## config.mk

```make
export PLATFORM = ihp-sg13g2
export DESIGN_NAME = pipe_hazard_ctrl
export DESIGN_NICKNAME = d
export VERILOG_FILES = /design/src/rtl/pipe_ctrl_pkg.sv /design/src/rtl/hazard_match.sv /design/src/rtl/pipe_hazard_ctrl.sv
export SDC_FILE = /design/constraint.sdc
export NUM_CORES = 1
export LEC_CHECK = 0
export ABC_AREA = 1
export BUFFER_PORTS_ARGS = -buffer_cell sg13g2_buf_4
export CORE_AREA = 24 24 112 115
export DETAILED_ROUTE_END_ITERATION = 16
export DIE_AREA = 0 0 136 139
export GPL_TIMING_DRIVEN = 0
export PLACE_DENSITY = 0.7
export SYNTH_ARGS = -nofsm -noshare
export SYNTH_HDL_FRONTEND = slang
export SYNTH_SLANG_ARGS = --single-unit
```

## constraint.sdc

```tcl
create_clock -name clk -period 2.3 [get_ports clk]
set_input_delay 0.575 -clock clk [delete_from_list [all_inputs] [get_ports clk]]
set_output_delay 0.575 -clock clk [all_outputs]
set_load 0.05 [all_outputs]
```

## src/rtl/pipe_ctrl_pkg.sv

```systemverilog
// Shared types for the pipeline sequencing / hazard controller.
// PIPE_HAZARD_FWD_EN selects operand forwarding (FWD_EN=1) versus stall-until-writeback.
package pipe_ctrl_pkg;

    typedef enum logic [1:0] {
        INIT,
        WARM,
        RUN
    } ctrl_state_t;

    localparam int FWD_RF    = 0;
    // Tag destination field is sized for the widest register index we support.
    localparam int DST_MAX_W = 8;

`ifdef PIPE_HAZARD_FWD_EN
    localparam bit FWD_EN = 1'b1;
`else
    localparam bit FWD_EN = 1'b0;
`endif

    typedef struct packed {
        logic                 valid;
        logic                 we;
        logic                 load;
        logic [DST_MAX_W-1:0] dst;
    } stage_tag_t;

endpackage

```

## src/rtl/hazard_match.sv

```systemverilog
// Priority match of one source register against all in-flight stage tags.
// Readiness limits depend on PIPE_HAZARD_FWD_EN (via pipe_ctrl_pkg::FWD_EN).
module hazard_match
    import pipe_ctrl_pkg::*;
#(
    parameter int STAGES         = 5,
    parameter int ALU_RDY_STAGE  = 1,
    parameter int LOAD_RDY_STAGE = 3,
    parameter int SW             = $clog2(STAGES + 1)
) (
    input  logic                    use_src,
    input  logic [DST_MAX_W-1:0]    src,
    input  stage_tag_t [STAGES-1:0] tags,
    output logic                    hit,
    output logic [SW-1:0]           stage_idx,
    output logic                    needs_stall
);
    // Without forwarding no in-flight producer is ever ready.
    localparam int ALU_LIM  = FWD_EN ? ALU_RDY_STAGE  : STAGES;
    localparam int LOAD_LIM = FWD_EN ? LOAD_RDY_STAGE : STAGES;

    int   hit_k;
    logic hit_load;

    always_comb begin
        hit      = 1'b0;
        hit_k    = 0;
        hit_load = 1'b0;
        // Oldest to youngest, so the youngest match overwrites the rest.
        for (int k = STAGES - 1; k >= 0; k--) begin
            if (use_src && tags[k].valid && tags[k].we && (tags[k].dst == src)) begin
                hit      = 1'b1;
                hit_k    = k;
                hit_load = tags[k].load;
            end
        end
        stage_idx   = SW'(hit_k);
        needs_stall = hit && (hit_k < (hit_load ? LOAD_LIM : ALU_LIM));
    end

endmodule

```

## src/rtl/pipe_hazard_ctrl.sv

```systemverilog
// Pipeline sequencing, hazard stall, forwarding select and branch flush control.
// Forwarding is enabled by defining PIPE_HAZARD_FWD_EN.
//
//   state | meaning
//   INIT  | load reset vector into PC, hold issue
//   WARM  | fetch path filling for FETCH_LAT cycles, no issue
//   RUN   | normal issue with hazard / branch handling
module pipe_hazard_ctrl
    import pipe_ctrl_pkg::*;
#(
    parameter int STAGES         = 5,
    parameter int REG_W          = 4,
    parameter int BR_STAGE       = 1,
    parameter int ALU_RDY_STAGE  = 1,
    parameter int LOAD_RDY_STAGE = 3,
    parameter int FETCH_LAT      = 2,
    localparam int SW            = $clog2(STAGES + 1)
) (
    input  logic                 clk,
    input  logic                 rst_n,
    input  logic                 instr_valid,
    input  logic [3*REG_W-1:0]   src_idx,
    input  logic [2:0]           src_use,
    input  logic [REG_W-1:0]     dst_idx,
    input  logic                 dst_we,
    input  logic                 is_load,
    input  logic                 br_taken,
    output logic                 sel_pc_init,
    output logic                 stall,
    output logic                 issue,
    output logic [STAGES-1:0]    stage_valid,
    output logic [STAGES-1:0]    flush,
    output logic [3*SW-1:0]      fwd_sel
);
    localparam int SQ_W = $clog2(FETCH_LAT + 1);
    localparam logic [STAGES-1:0] FLUSH_MASK = STAGES'((1 << BR_STAGE) - 1);

    ctrl_state_t             state, state_nxt;
    stage_tag_t [STAGES-1:0] tags;
    stage_tag_t              new_tag;
    logic [SQ_W-1:0]         sq_cnt, sq_cnt_nxt;
    logic                    squashing, br_kill;
    logic [2:0]              hit, needs_stall;
    logic [SW-1:0]           hit_stage [3];

    assign br_kill   = br_taken & tags[BR_STAGE].valid;
    assign squashing = (sq_cnt != '0);
    assign flush     = br_kill ? FLUSH_MASK : '0;
    assign new_tag   = '{valid: 1'b1, we: dst_we, load: is_load, dst: DST_MAX_W'(dst_idx)};

    for (genvar s = 0; s < 3; s++) begin : g_src
        hazard_match #(
            .STAGES         (STAGES),
            .ALU_RDY_STAGE  (ALU_RDY_STAGE),
            .LOAD_RDY_STAGE (LOAD_RDY_STAGE),
            .SW             (SW)
        ) u_match (
            .use_src     (src_use[s]),
            .src         (DST_MAX_W'(src_idx[s*REG_W +: REG_W])),
            .tags        (tags),
            .hit         (hit[s]),
            .stage_idx   (hit_stage[s]),
            .needs_stall (needs_stall[s])
        );
    end

    always_comb begin
        stage_valid = '0;
        for (int k = 0; k < STAGES; k++) stage_valid[k] = tags[k].valid;
    end

    always_comb begin
        state_nxt   = state;
        sel_pc_init = 1'b0;
        stall       = 1'b0;
        issue       = 1'b0;
        sq_cnt_nxt  = squashing ? sq_cnt - SQ_W'(1) : sq_cnt;
        case (state)
            INIT: begin
                sel_pc_init = 1'b1;
                stall       = 1'b1;
                sq_cnt_nxt  = SQ_W'(FETCH_LAT);
                state_nxt   = WARM;
            end
            // Warm-up reuses the squash down-counter loaded in INIT.
            WARM: if (sq_cnt == SQ_W'(1)) state_nxt = RUN;
            RUN: begin
                stall = instr_valid & ~squashing & ~br_kill & (|needs_stall);
                issue = instr_valid & ~squashing & ~br_kill & ~stall;
            end
            default: state_nxt = INIT;
        endcase
        if (br_kill) sq_cnt_nxt = SQ_W'(FETCH_LAT);
    end

    always_comb begin
        fwd_sel = '0;
        for (int s = 0; s < 3; s++) begin
            if (FWD_EN && (state == RUN) && !stall && !squashing && hit[s] && !needs_stall[s])
                fwd_sel[s*SW +: SW] = hit_stage[s] + SW'(1);
        end
    end

    always_ff @(posedge clk or negedge rst_n) begin
        if (!rst_n) begin
            state  <= INIT;
            sq_cnt <= '0;
            tags   <= '0;
        end else begin
            state   <= state_nxt;
            sq_cnt  <= sq_cnt_nxt;
            tags[0] <= issue ? new_tag : '0;
            // Younger stages hit by a branch become bubbles instead of advancing.
            for (int k = 1; k < STAGES; k++)
                tags[k] <= flush[k-1] ? '0 : tags[k-1];
        end
    end

endmodule

```

=== Word level (Yosys, flattened, before mapping) ===
Cells that the tools add are included.

* Bits of input ports: 25
* Word-level logic and storage cells: 150
* Register bits after elaboration: 58
* Output and inout bits: 22

* Equal/unequal tests: 19
* Multiplexer cells: 44
* $add $sub $neg: 1
* Bitwise logic cells: 9
* Reductions and logical operators: 53
* Order comparisons: 3

{| class="wikitable"
|+ Operator list
! operator !! count
|-
| == test 8 x 4 -> 1 bit || 15
|-
| two-way mux 11 bit || 5
|-
| logical AND 1 bit || 48
|-
| two-way mux 3 bit || 15
|-
| two-way mux 1 bit || 18
|-
| < comparator 3 bit, second input constant || 3
|-
| two-way mux 2 bit || 4
|-
| one-hot mux 2 bit (3 select lines) || 1
|-
| bitwise AND 1 bit || 5
|-
| == test 2 x 1 -> 1 bit, second input constant || 2
|-
| inverter 1 bit || 4
|-
| nonzero test 3 bit || 1
|-
| OR reduction 3 bit || 1
|-
| == test 2 bit, second input constant || 1
|-
| logical NOT 2 bit || 1
|-
| != test 2 bit, second input constant || 1
|-
| one-hot mux 1 bit (2 select lines) || 1
|-
| AND reduction 2 bit || 1
|-
| nonzero test 2 bit || 1
|-
| subtractor 2 x 1 -> 2 bit, second input constant || 1
|}

=== Longest topological paths before layout ===
Gate-level depths: netlist (run 1).

* Word-level depth: 16
* Gate-level depth with buffers: 13
* Gate-level depth less buffers: 13

=== Hierarchy ===
From an unflattened synthesis (run 1), not the netlist that was laid out.

* Cell total of the unflattened synthesis: 641
* Area total of the unflattened synthesis: 7,569.4 µm²

{| class="wikitable"
|+ Modules (own cells, without submodules)
! module !! cells each !! instances !! sequential area each (µm²) !! area an instance (µm²)
|-
| hazard_match || 181 || 3 || 0.0 || 1,727.2
|-
| pipe_hazard_ctrl || 98 || 1 || 1,910.6 || 2,387.8
|}

=== Worst setup path after synthesis (run 1) ===
OpenSTA, ideal clock, no wires.

* Kind: input port to output port
* Start point: in src_idx[7]
* End point: out issue
* Slack: 0.305 ns
* Buffers on the path: 1
* Required time: 1.725 ns
* Arrival: 1.420 ns
* Stages on the path: 10
* Cell sequence: buf_8 xor2_1 nor2_1 nand3_1 nand2_1 nor2_1 nand2_1 nor2_2 nand3_1 inv_1

* Cells in the longest elaborated chain, start to end: 14
* Elaborated cells between the ends (all ways): 27
* Those cells by class: 1 x order compare; 5 x eq/ne; 11 x mux; 3 x bitwise; 7 x reduce/logical

{| class="wikitable"
|+ RTL lines
! what !! line !! text
|-
| start: declaration || pipe_hazard_ctrl.sv:22 || <nowiki>input logic [3*REG_W-1:0] src_idx,</nowiki>
|-
| == test 8 x 4 -> 1 bit || hazard_match.sv:31 || <nowiki>if (use_src && tags[k].valid && tags[k].we && (tags[k].dst == src)) begin</nowiki>
|-
| logical AND 1 bit || hazard_match.sv:31 ||
|-
| two-way mux 3 bit (5 in a row) || hazard_match.sv:31 ||
|-
| < comparator 3 bit || hazard_match.sv:38 || <nowiki>needs_stall = hit && (hit_k < (hit_load ? LOAD_LIM : ALU_LIM));</nowiki>
|-
| logical AND 1 bit * || hazard_match.sv:38 ||
|-
| OR reduction 3 bit * || pipe_hazard_ctrl.sv:88 || <nowiki>stall = instr_valid & ~squashing & ~br_kill & (|needs_stall);</nowiki>
|-
| bitwise AND 1 bit * || pipe_hazard_ctrl.sv:88 ||
|-
| inverter 1 bit * || pipe_hazard_ctrl.sv:89 || <nowiki>issue = instr_valid & ~squashing & ~br_kill & ~stall;</nowiki>
|-
| bitwise AND 1 bit * || pipe_hazard_ctrl.sv:89 ||
|-
| two-way mux 1 bit * || pipe_hazard_ctrl.sv:78 || <nowiki>case (state)</nowiki>
|-
| end: declaration || pipe_hazard_ctrl.sv:30 || <nowiki>output logic issue,</nowiki>
|}

Every way passes the cells marked *; elsewhere a longest branch is shown, timed or not.

=== Worst setup path in the final report (run 1) ===
* Start point: in src_idx[10]
* End point: out issue

Same word-level chain as after synthesis.

==> impl_results.md, run 1 <==
- Initial DRC count: 56
- Detailed placement HPWL: 5760 um
- Clock Sinks: 34
- Initial antenna violation count: 0
- Fin nets: 346
- WP buf/inv: 3
- Post-route clock skew: 0.008137 ns
- CP Cell Sequence: buf_4, xor2_1, nor2_1, nand2_1, nand2_1, nor2_1, nand2_1, nor2_2, nand3_1, inv_1, buf_4
- Total iterations of the first detailed-routing run: 4
- Largest delay share family, worst path: simple AND/OR/NAND/NOR gates
- Placeable core area: 0.007637 mm2
- Type of the most critical hold path: flip-flop to flip-flop
- Num ports: 47
- Via count: 1589
- Routed WL: 6881 um
- WL/cell: 21.17 um
- CP startpoint kind: primary input
- CTS buffer count: 9
- CP max FO: 6
- Area contributors post-synth: dfrbpq_1 (45%), xor2_1 (10%), nand2_1 (9.0%)
- Post-cts sizing count: 0
- Top cell type's share of synthesized area: 44.89%
- Worst path slowest cell: nand3_1
- Tot Pwr: 1510 uW
- Smallest hold slack: 0.2049 ns
- Mapped Area: 0.003710 mm2
- FF+latch count, synth: 34
- Tap Cells: 0
- Initial core utilization: 48.59%
- Die X: 136 um
- Most numerous cell in the Yosys netlist: nand2_1
- Fill count: 435
- TritonCTS clock tree: built
- Hold-fix buffer count after cts: 0
- Util after Layout: 58.23%
- Layout area overhead: 19.85%
- Achievable clock frequency: 483.5 MHz
- Slew at the pin with the worst max-slew slack: 0.2201 ns
- Clock slew at reported path FFs: 0.04 ns
- # rows: 23
- Max-fanout violation count: 0
- # port buffers: 30
- Clk buf depth: 2
- Number of nets with antenna violations after routing: 0
- Setup Viol. Count Final: 0
- Largest net degree at the start of global routing: 9
- Critical Path Sink Type: output port
- Vias per cell: 4.889
- Setup TNS after final layout: 0 ns
- Max cap viols: 0
- Crit-path most repeated cell: nand2_1
- Area leader, netlist: dfrbpq_1
- Cells after synthesis: 261
- Yosys warning total: 1
- Antenna diode count: 0
- DRC: 0
- Die Ht: 139 um
- WP data required: 1.73 ns
- GR Overflow Total: 0
- Syn Area/Cell: 14.22 um2
- WP data arrival: 1.49 ns
- Crit share post-route: 89.92%
- Global-route wire length before repair: 10740 um
- Slew Viols, Final: 0
- Leak pwr: 0.2203 uW
- RSZ-0062 raised after global routing: no
- Peak supply drop: 2.373 mV
- Proportion of layout cells with a drive suffix above 1: 13.23%
- Worst setup path class: primary input to output port
- Number of global-route vias before repair: 1680
- PwrDens: 339.5 mW/mm2
- Fin crit period: 2.068 ns
- Root Buffer: buf_4
- Post-synthesis cell type count: 20
- Outcome: finished, final reports clean
- CP max stage delay: 0.13 ns
- Die area: 0.01890 mm2
- Placer Congestion: 0.4839
- GRT Util Overall: 5.349%
- Ys flop type: dfrbpq_1
- H-Tree Depth: 3
- Final hold viol count: 0
- Worst skew pair latency: 0.23 ns
- Synth cell count leaders: nand2_1 (46), nor2_1 (41), dfrbpq_1 (34), xor2_1 (26), inv_1 (23)
- Slew headroom: 91.22%
- Seq/Total Area, Yosys: 44.89%
-- cell type report --
type                            instances  area (um2)  share of cell area [%]
Multi-Input combinational cell        181        1720                   38.68
Sequential cell                        34        1666                   37.45
Timing Repair Buffer                   37       486.3                   10.93
Buffer                                 21       185.1                   4.162
Inverter                               24       132.5                   2.978
Clock buffer                            9       130.6                   2.938
Tie cell                               13       94.35                   2.122
Clock inverter                          6       32.66                  0.7344
-- through the flow --
stage,worst slack (ns),cells,instance area [um2]
final,0.2318,325,4447
after floorplan,0.3052,273,3798
after CTS,0.1103,324,4440
after detailed placement,0.1099,309,4277
after global placement,0.1447,303,4233
after global routing,0.1025,325,4447
-- cells in the final DEF, fill, tap and decap left out --
| master | synthesis | final |
|---|---|---|
| xor2_1 | 26 | 26 |
| inv_1 | 23 | 29 |
| nor3_1 | 5 | 5 |
| nand2_1 | 46 | 46 |
| nand3_1 | 16 | 16 |
| nand2b_1 | 3 | 3 |
| dfrbpq_1 | 34 | 34 |
| nand4_1 | 1 | 1 |
| buf_1 | 19 | 26 |
| buf_4 | 0 | 39 |
| nor4_1 | 1 | 1 |
| o21ai_1 | 5 | 5 |
| a21oi_1 | 4 | 4 |
| inv_2 | 1 | 1 |
| nor2_2 | 1 | 1 |
| nor2_1 | 41 | 41 |
| buf_8 | 2 | 2 |
| xnor2_1 | 16 | 16 |
| a22oi_1 | 1 | 1 |
| tielo | 1 | 13 |
| nor2b_1 | 15 | 15 |
-- flip-flops by register name, summed over array words and instances (netlist names) --
name,cells
tags,25
sq_cnt,2
state,2
stage_valid,5
-- routing by layer --
metal / wire [um] / vias to the layer above / part of all wire, % / track usage [%]
Metal5: 0 / - / 0 / 0
Metal1: - / 928 / - / -
Metal2: 3719 / 639 / 54 / 12.77
Metal3: 2982 / 22 / 43 / 8.887
Metal4: 179 / 0 / 2.6 / 0.09551
-- worst paths after layout --
kind	end	cells past startpoint	slack [ns]	start
setup / recovery	issue	11	0.23	src_idx[10]
max in group asynchronous	tags[45]	3	1.25	rst_n
min in group asynchronous	tags[46]	1	0.53	rst_n
setup reg to reg	tags[1]	10	1.08	tags[1]
hold reg to reg	tags[42]	0	0.20	tags[31]
hold / removal	tags[42]	0	0.20	tags[31]
-- cells by family after synthesis --
kind of cell           after synthesis  share of synthesized area, %
AND/OR/NAND/NOR                    129                         27.43
XOR/XNOR                            42                         16.43
flip-flops                          34                         44.89
AO/OA/AOI/OAI                       10                         2.493
buffers and inverters               45                         8.558
other                                1                        0.1956
-- repair_timing --
item / in CTS / in global routing
setup buffers: 0 / 1
endpoints found under the hold margin: 0 / 0
setup endpoints to repair: 0 / 1
-- power breakdown --
group / internal (uW) / switching [uW]
logic: 125 / 154
registers: 892 / 46.2
clock network: 151 / 142
Power figures use the tool's default switching activity.
==> run 2: changes to the inputs <==
BUFFER_PORTS_ARGS = not set   (was -buffer_cell sg13g2_buf_4)
DONT_BUFFER_PORTS = 1   (was not set)
PLACE_DENSITY = 0.62   (was 0.7)
==> impl_results.md, run 2 (synthesis results as in run 1) <==
- Outcome: finished, final reports clean
- Via count: 1427 (-10%)
- Number of flip-flops in the largest register: 25 (unchanged)
- Setup TNS after final layout: 0 ns (unchanged)
- Initial core utilization: 48.59% (unchanged)
- Area post-placement: 0.003805 mm2 (-11%)
- Number of nets with antenna violations after routing: 0 (unchanged)
- Post-route clock skew: 0.003655 ns (-0.004482 ns)
- Max-fanout violation count: 0 (unchanged)
- Slew at the pin with the worst max-slew slack: 0.5021 ns (+0.2820 ns)
- WL Metal2: 3640 um (-2.1%)
- Fill count: 455 (+4.6%)
- Depth of the most critical reg-to-reg path: 9 (-1)
- Worst hold start: tags[31]
- Initial antenna violation count: 0 (unchanged)
- Proportion of layout cells with a drive suffix above 1: 4.844% (-8.4 points)
- Detailed placement HPWL: 5434 um (-5.7%)
- Internal power: 1128 uW (-3.4%)
- GR Overflow Total: 0 (unchanged)
- Util after Layout: 51.98% (-6.2 points)
- Placer Congestion: 0.4816 (-0.48%)
- Num ports: 47 (unchanged)
- Die area: 0.01890 mm2 (unchanged)
- Worst hold path depth: 0 (unchanged)
- TritonCTS clock tree: built
- WL/cell: 22.90 um (+8.2%)
- Peak supply drop: 2.658 mV (+12%)
- Type of the most critical hold path: flip-flop to flip-flop
- Worst path slowest cell: nand3_1
- PwrDens: 365.0 mW/mm2 (+7.5%)
- # rows: 23 (unchanged)
- CP Cell Sequence: buf_8, xor2_1, nor2_1, nand3_1, nand2_1, nor2_1, nand2_1, nor2_2, nand3_1, inv_2
- WP data required: 1.73 ns (about the same)
- Most common cell after layout, fill and taps aside: nand2_1
- Layout area overhead: 6.993%
- Slew headroom: 79.98% (-11 points)
- Psw: 320.6 uW (-6.2%)
- Combinational power share: 14.8% (-3.7 points)
- Placeable core area: 0.007637 mm2 (unchanged)
- CP max FO: 7 (+1)
- Clock slew at reported path FFs: 0.04 ns (about the same)
- Total iterations of the first detailed-routing run: 4 (unchanged)
- DRC: 0 (unchanged)
- Final hold viol count: 0 (unchanged)
- Leak pwr: 0.2418 uW (+9.8%)
- # port buffers: 0 (-100%)
- Most frequent cells in the layout: nand2_1 (46), nor2_1 (41), dfrbpq_1 (34)
- Multi-input logic area: 0.001720 mm2 (unchanged)
- GRT Util Overall: 4.927% (-0.42 points)
- Setup Viol. Count Final: 0 (unchanged)
- Reg with most FFs: tags
- Metal4 wire length: 46 um (-74%)
- H-Tree Depth: 3 (unchanged)
- Vias per cell: 4.938 (+0.99%)
- CP max stage delay: 0.22 ns (+0.09 ns)
- Worst setup path class: primary input to output port
- Routed WL: 6619 um (-3.8%)
- Final instance area: 0.003970 mm2 (-11%)
- FF-to-FF Start: tags[34]
- Critical Path Sink Type: output port
- Fin nets: 310 (-10%)
- WHS Endpoint: tags[42]
- WP buf/inv: 2 (-1)
- Clock Sinks: 34 (unchanged)
- RSZ-0062 raised after global routing: no
- FF-to-FF End: stage_valid[0]
- Tap Cells: 0 (unchanged)
- Metal3 wire length: 2932 um (-1.7%)
- Crit share post-route: 90.72% (+0.80 points)
- Die Ht: 139 um (unchanged)
- Fin crit period: 2.087 ns (+0.01830 ns)
- Antenna diode count: 0 (unchanged)
- Register area: 0.001666 mm2 (unchanged)
- Worst skew pair latency: 0.22 ns (about the same)
- Largest delay share family, worst path: simple AND/OR/NAND/NOR gates
- CTS buffer count: 9 (unchanged)
- Sequential power share: 64.7% (+2.5 points)
- CP startpoint kind: primary input
- Clock power frac: 20.4% (+1.0 points)
- Global-route wire length before repair: 9727 um (-9.4%)
- Reg-to-reg slack, setup: 0.98 ns (-0.10 ns)
- Switch share: 22.13% (-0.52 points)
- Root Buffer: buf_4
- Max cap viols: 0 (unchanged)
- Largest net degree at the start of global routing: 35 (+26)
- Initial DRC count: 73 (+30%)
- Die X: 136 um (unchanged)
- Slew Viols, Final: 0 (unchanged)
- Achievable clock frequency: 479.3 MHz (-0.88%)
- Number of global-route vias before repair: 1403 (-16%)
- WP data arrival: 1.51 ns (+0.02 ns)
- Clk buf depth: 2 (unchanged)
-- run 2: cell count changes in the layout (fill, tap and decap cells not counted) --
cell	delta
inv_1	-1
buf_1	-6
inv_2	+1
buf_4	-30
-- run 2: layout make-up --
class                      instances  area share, %
buffer                            21          4.662
clock buffer                       9          3.291
clock inverter                     6         0.8227
inverter                          24          3.382
multi-input combinational        181          43.33
sequential                        34          41.96
tie                               13          2.377
timing repair buffer               1         0.1828
-- run 2: how the worst max path moves through the flow --
stage                          start    end  depth (start not counted)  slack, ns
after floorplan           src_idx[7]  issue                         10       0.31
after global placement    src_idx[7]  issue                         10       0.13
after detailed placement  src_idx[7]  issue                         10       0.11
after CTS                 src_idx[7]  issue                         10       0.11
after global routing      src_idx[7]  issue                         10       0.07
final                     src_idx[7]  issue                         10       0.21
-- run 2: stage by stage --
step	hold slack [ns]	setup WS, ns	std cells	total power [uW]
after floorplan	0.1932	0.3052	273	1126
after global placement	0.1950	0.1336	273	1158
after detailed placement	0.1957	0.1132	274	1162
after CTS	0.2047	0.1095	289	1461
after global routing	0.2041	0.06627	289	1512
final	0.2056	0.2135	289	1449
-- run 2: routing by layer --
layer | part of all wire (%) | GRT usage [%] | vias to the layer above
Metal1 | - | - | 851
Metal2 | 55 | 12.18 | 570
Metal3 | 44 | 7.927 | 6
Metal4 | 0.69 | 0 | 0
Metal5 | 0 | 0 | -
-- run 2: power groups by stage --
stage / clock network (uW) / logic (uW) / registers (uW)
after floorplan: 0 / 191 / 935
after global placement: 0 / 211 / 947
after detailed placement: 0 / 215 / 947
after CTS: 307 / 215 / 938
after global routing: 333 / 235 / 944
final: 296 / 215 / 938
-- run 2: worst register-to-register path, stage delays in order, from the launching register on --
cell	delay, ns
dfrbpq_1	0.24
xor2_1	0.15
nor2_1	0.05
nand3_1	0.05
nand2_1	0.05
nor2_1	0.06
nand2_1	0.07
nor2_2	0.08
nand3_1	0.22
inv_2	0.19
-- run 2: what timing repair did --
| action | CTS | global route |
|---|---|---|
| setup buffers | 0 | 0 |
| hold buffers | 0 | 0 |
| resized for setup | 0 | 1 |
| endpoints found under the setup margin | 0 | 1 |
==> run 3: changes to the inputs <==
CAP_MARGIN = 40   (was not set)
CORE_AREA = 24 24 101 104   (was 24 24 112 115)
DIE_AREA = 0 0 125 128   (was 0 0 136 139)
PLACE_DENSITY = 0.79   (was 0.62)
==> impl_results.md, run 3 (synthesis results as in run 1) <==
- Crit share post-route: 91.26% (+0.55 points)
- Fin crit period: 2.099 ns (+0.01256 ns)
- Initial antenna violation count: 0 (unchanged)
- Setup TNS after final layout: 0 ns (unchanged)
- Final hold viol count: 0 (unchanged)
- GRT Util Overall: 5.799% (+0.87 points)
- Proportion of layout cells with a drive suffix above 1: 4.844% (unchanged)
- WL/cell: 22.19 um (-3.1%)
- Worst path slowest cell: nand3_1
- Setup Viol. Count Final: 0 (unchanged)
- Finished Layout Cells: 289 (unchanged)
- WP buf/inv: 2 (unchanged)
- Placeable core area: 0.005806 mm2 (-24%)
- Peak supply drop: 2.526 mV (-5.0%)
- Number of flip-flops in the largest register: 25 (unchanged)
- # port buffers: 0 (unchanged)
- Worst skew pair latency: 0.23 ns (about the same)
- GR Overflow Total: 0 (unchanged)
- Most frequent cells in the layout: nand2_1 (46), nor2_1 (41), dfrbpq_1 (34)
- Slew headroom: 79.81% (-0.16 points)
- Detailed placement HPWL: 5181 um (-4.6%)
- Routed WL: 6414 um (-3.1%)
- Die area: 0.01600 mm2 (-15%)
- Largest delay share family, worst path: simple AND/OR/NAND/NOR gates
- TritonCTS clock tree: built
- Die Ht: 128 um (-7.9%)
- Antenna diode count: 0 (unchanged)
- Largest net degree at the start of global routing: 35 (unchanged)
- Setup WS pre-CTS: 0.1164 ns (+0.003240 ns)
- # rows: 20 (-13%)
- Clk buf depth: 2 (unchanged)
- Slew Viols, Final: 0 (unchanged)
- CTS buffer count: 9 (unchanged)
- Initial core utilization: 63.91% (+15 points)
- CP Cell Sequence: buf_8, xor2_1, nor2_1, nand3_1, nand2_1, nor2_1, nand2_1, nor2_2, nand3_1, inv_2
- Number of nets with antenna violations after routing: 0 (unchanged)
- Max cap viols: 0 (unchanged)
- Outcome: finished, final reports clean
- Util after Layout: 68.38% (+16 points)
- RSZ-0062 raised after global routing: no
- CP max stage delay: 0.22 ns (about the same)
- Fin nets: 310 (unchanged)
- Total iterations of the first detailed-routing run: 4 (unchanged)
- Final worst setup slack: 0.2009 ns (-0.01256 ns)
- Reg with most FFs: tags
- Root Buffer: buf_4
- DRC: 0 (unchanged)
- Layout area overhead: 6.993% (unchanged)
- H-Tree Depth: 3 (unchanged)
- Type of the most critical hold path: flip-flop to flip-flop
- Num ports: 47 (unchanged)
- Clock Sinks: 34 (unchanged)
- Leak pwr: 0.1354 uW (-44%)
- Most common cell after layout, fill and taps aside: nand2_1
- PwrDens: 364.8 mW/mm2 (about the same)
- Die X: 125 um (-8.1%)
- Post-route clock skew: 0.006160 ns (+0.002505 ns)
- Initial DRC count: 72 (-1.4%)
- Post-CTS Setup Inserts: 0 (unchanged)
- Tap Cells: 0 (unchanged)
- Achievable clock frequency: 476.4 MHz (-0.60%)
- Slew at the pin with the worst max-slew slack: 0.5062 ns (+0.004089 ns)
- Max-fanout violation count: 0 (unchanged)
- WP data required: 1.73 ns (about the same)
- Dpl cells: 274 (unchanged)
- Critical Path Sink Type: output port
- Placer Congestion: 0.4961 (+3.0%)
- Worst setup path class: primary input to output port
- Via count: 1510 (+5.8%)
- WP data arrival: 1.52 ns (about the same)
- Clock slew at reported path FFs: 0.04 ns (about the same)
- CP startpoint kind: primary input
- Global-route wire length before repair: 9676 um (-0.52%)
- Vias per cell: 5.225 (+5.8%)
- CP max FO: 7 (unchanged)
- Number of global-route vias before repair: 1436 (+2.4%)
[run 3: cell counts in the layout (fill, tap and decap cells not counted)]
No cell type changed its count.
[run 3: cell type report]
class                      count  area, um2
fill                         274       1836
clock inverter                 6      32.66
buffer                        21      185.1
multi-input combinational    181       1720
tie                           13      94.35
timing repair buffer           1      7.258
clock buffer                   9      130.6
sequential                    34       1666
inverter                      24      134.3
[run 3: repair_timing]
action,CTS,global route
hold buffers,0,0
setup endpoints to repair,0,1
endpoints found under the hold margin,0,0
resized for setup,0,1
[run 3: layer usage]
layer	global-route usage, %	vias up	routed length [um]
Metal1	-	855	-
Metal2	15.10	632	3475
Metal3	8.908	23	2847
Metal4	0	0	92
Metal5	0	-	0
[run 3: worst paths after layout]
kind | start | to | slack (ns) | cells past startpoint
worst max-delay path | src_idx[7] | issue | 0.20 | 10
min in group asynchronous | rst_n | tags[1] | 0.44 | 0
worst max register to register | tags[1] | stage_valid[0] | 0.98 | 9
worst min-delay path | tags[31] | tags[42] | 0.21 | 0
worst min register to register | tags[31] | tags[42] | 0.21 | 0
max in group asynchronous | rst_n | stage_valid[4] | 1.82 | 0
[run 3: stage by stage]
step / hold slack, ns / cell area (um2) / power, uW
after detailed placement: 0.1980 / 3805 / 1160
after CTS: 0.2085 / 3968 / 1453
after global placement: 0.1953 / 3798 / 1152
after global routing: 0.2110 / 3970 / 1506
final: 0.2087 / 3970 / 1448
after floorplan: 0.1932 / 3798 / 1126
[run 3: where the power goes]
| group | internal [uW] | switching, uW |
|---|---|---|
| Clock | 151 | 145 |
| Combinational | 84.6 | 129 |
| Sequential | 892 | 46.2 |
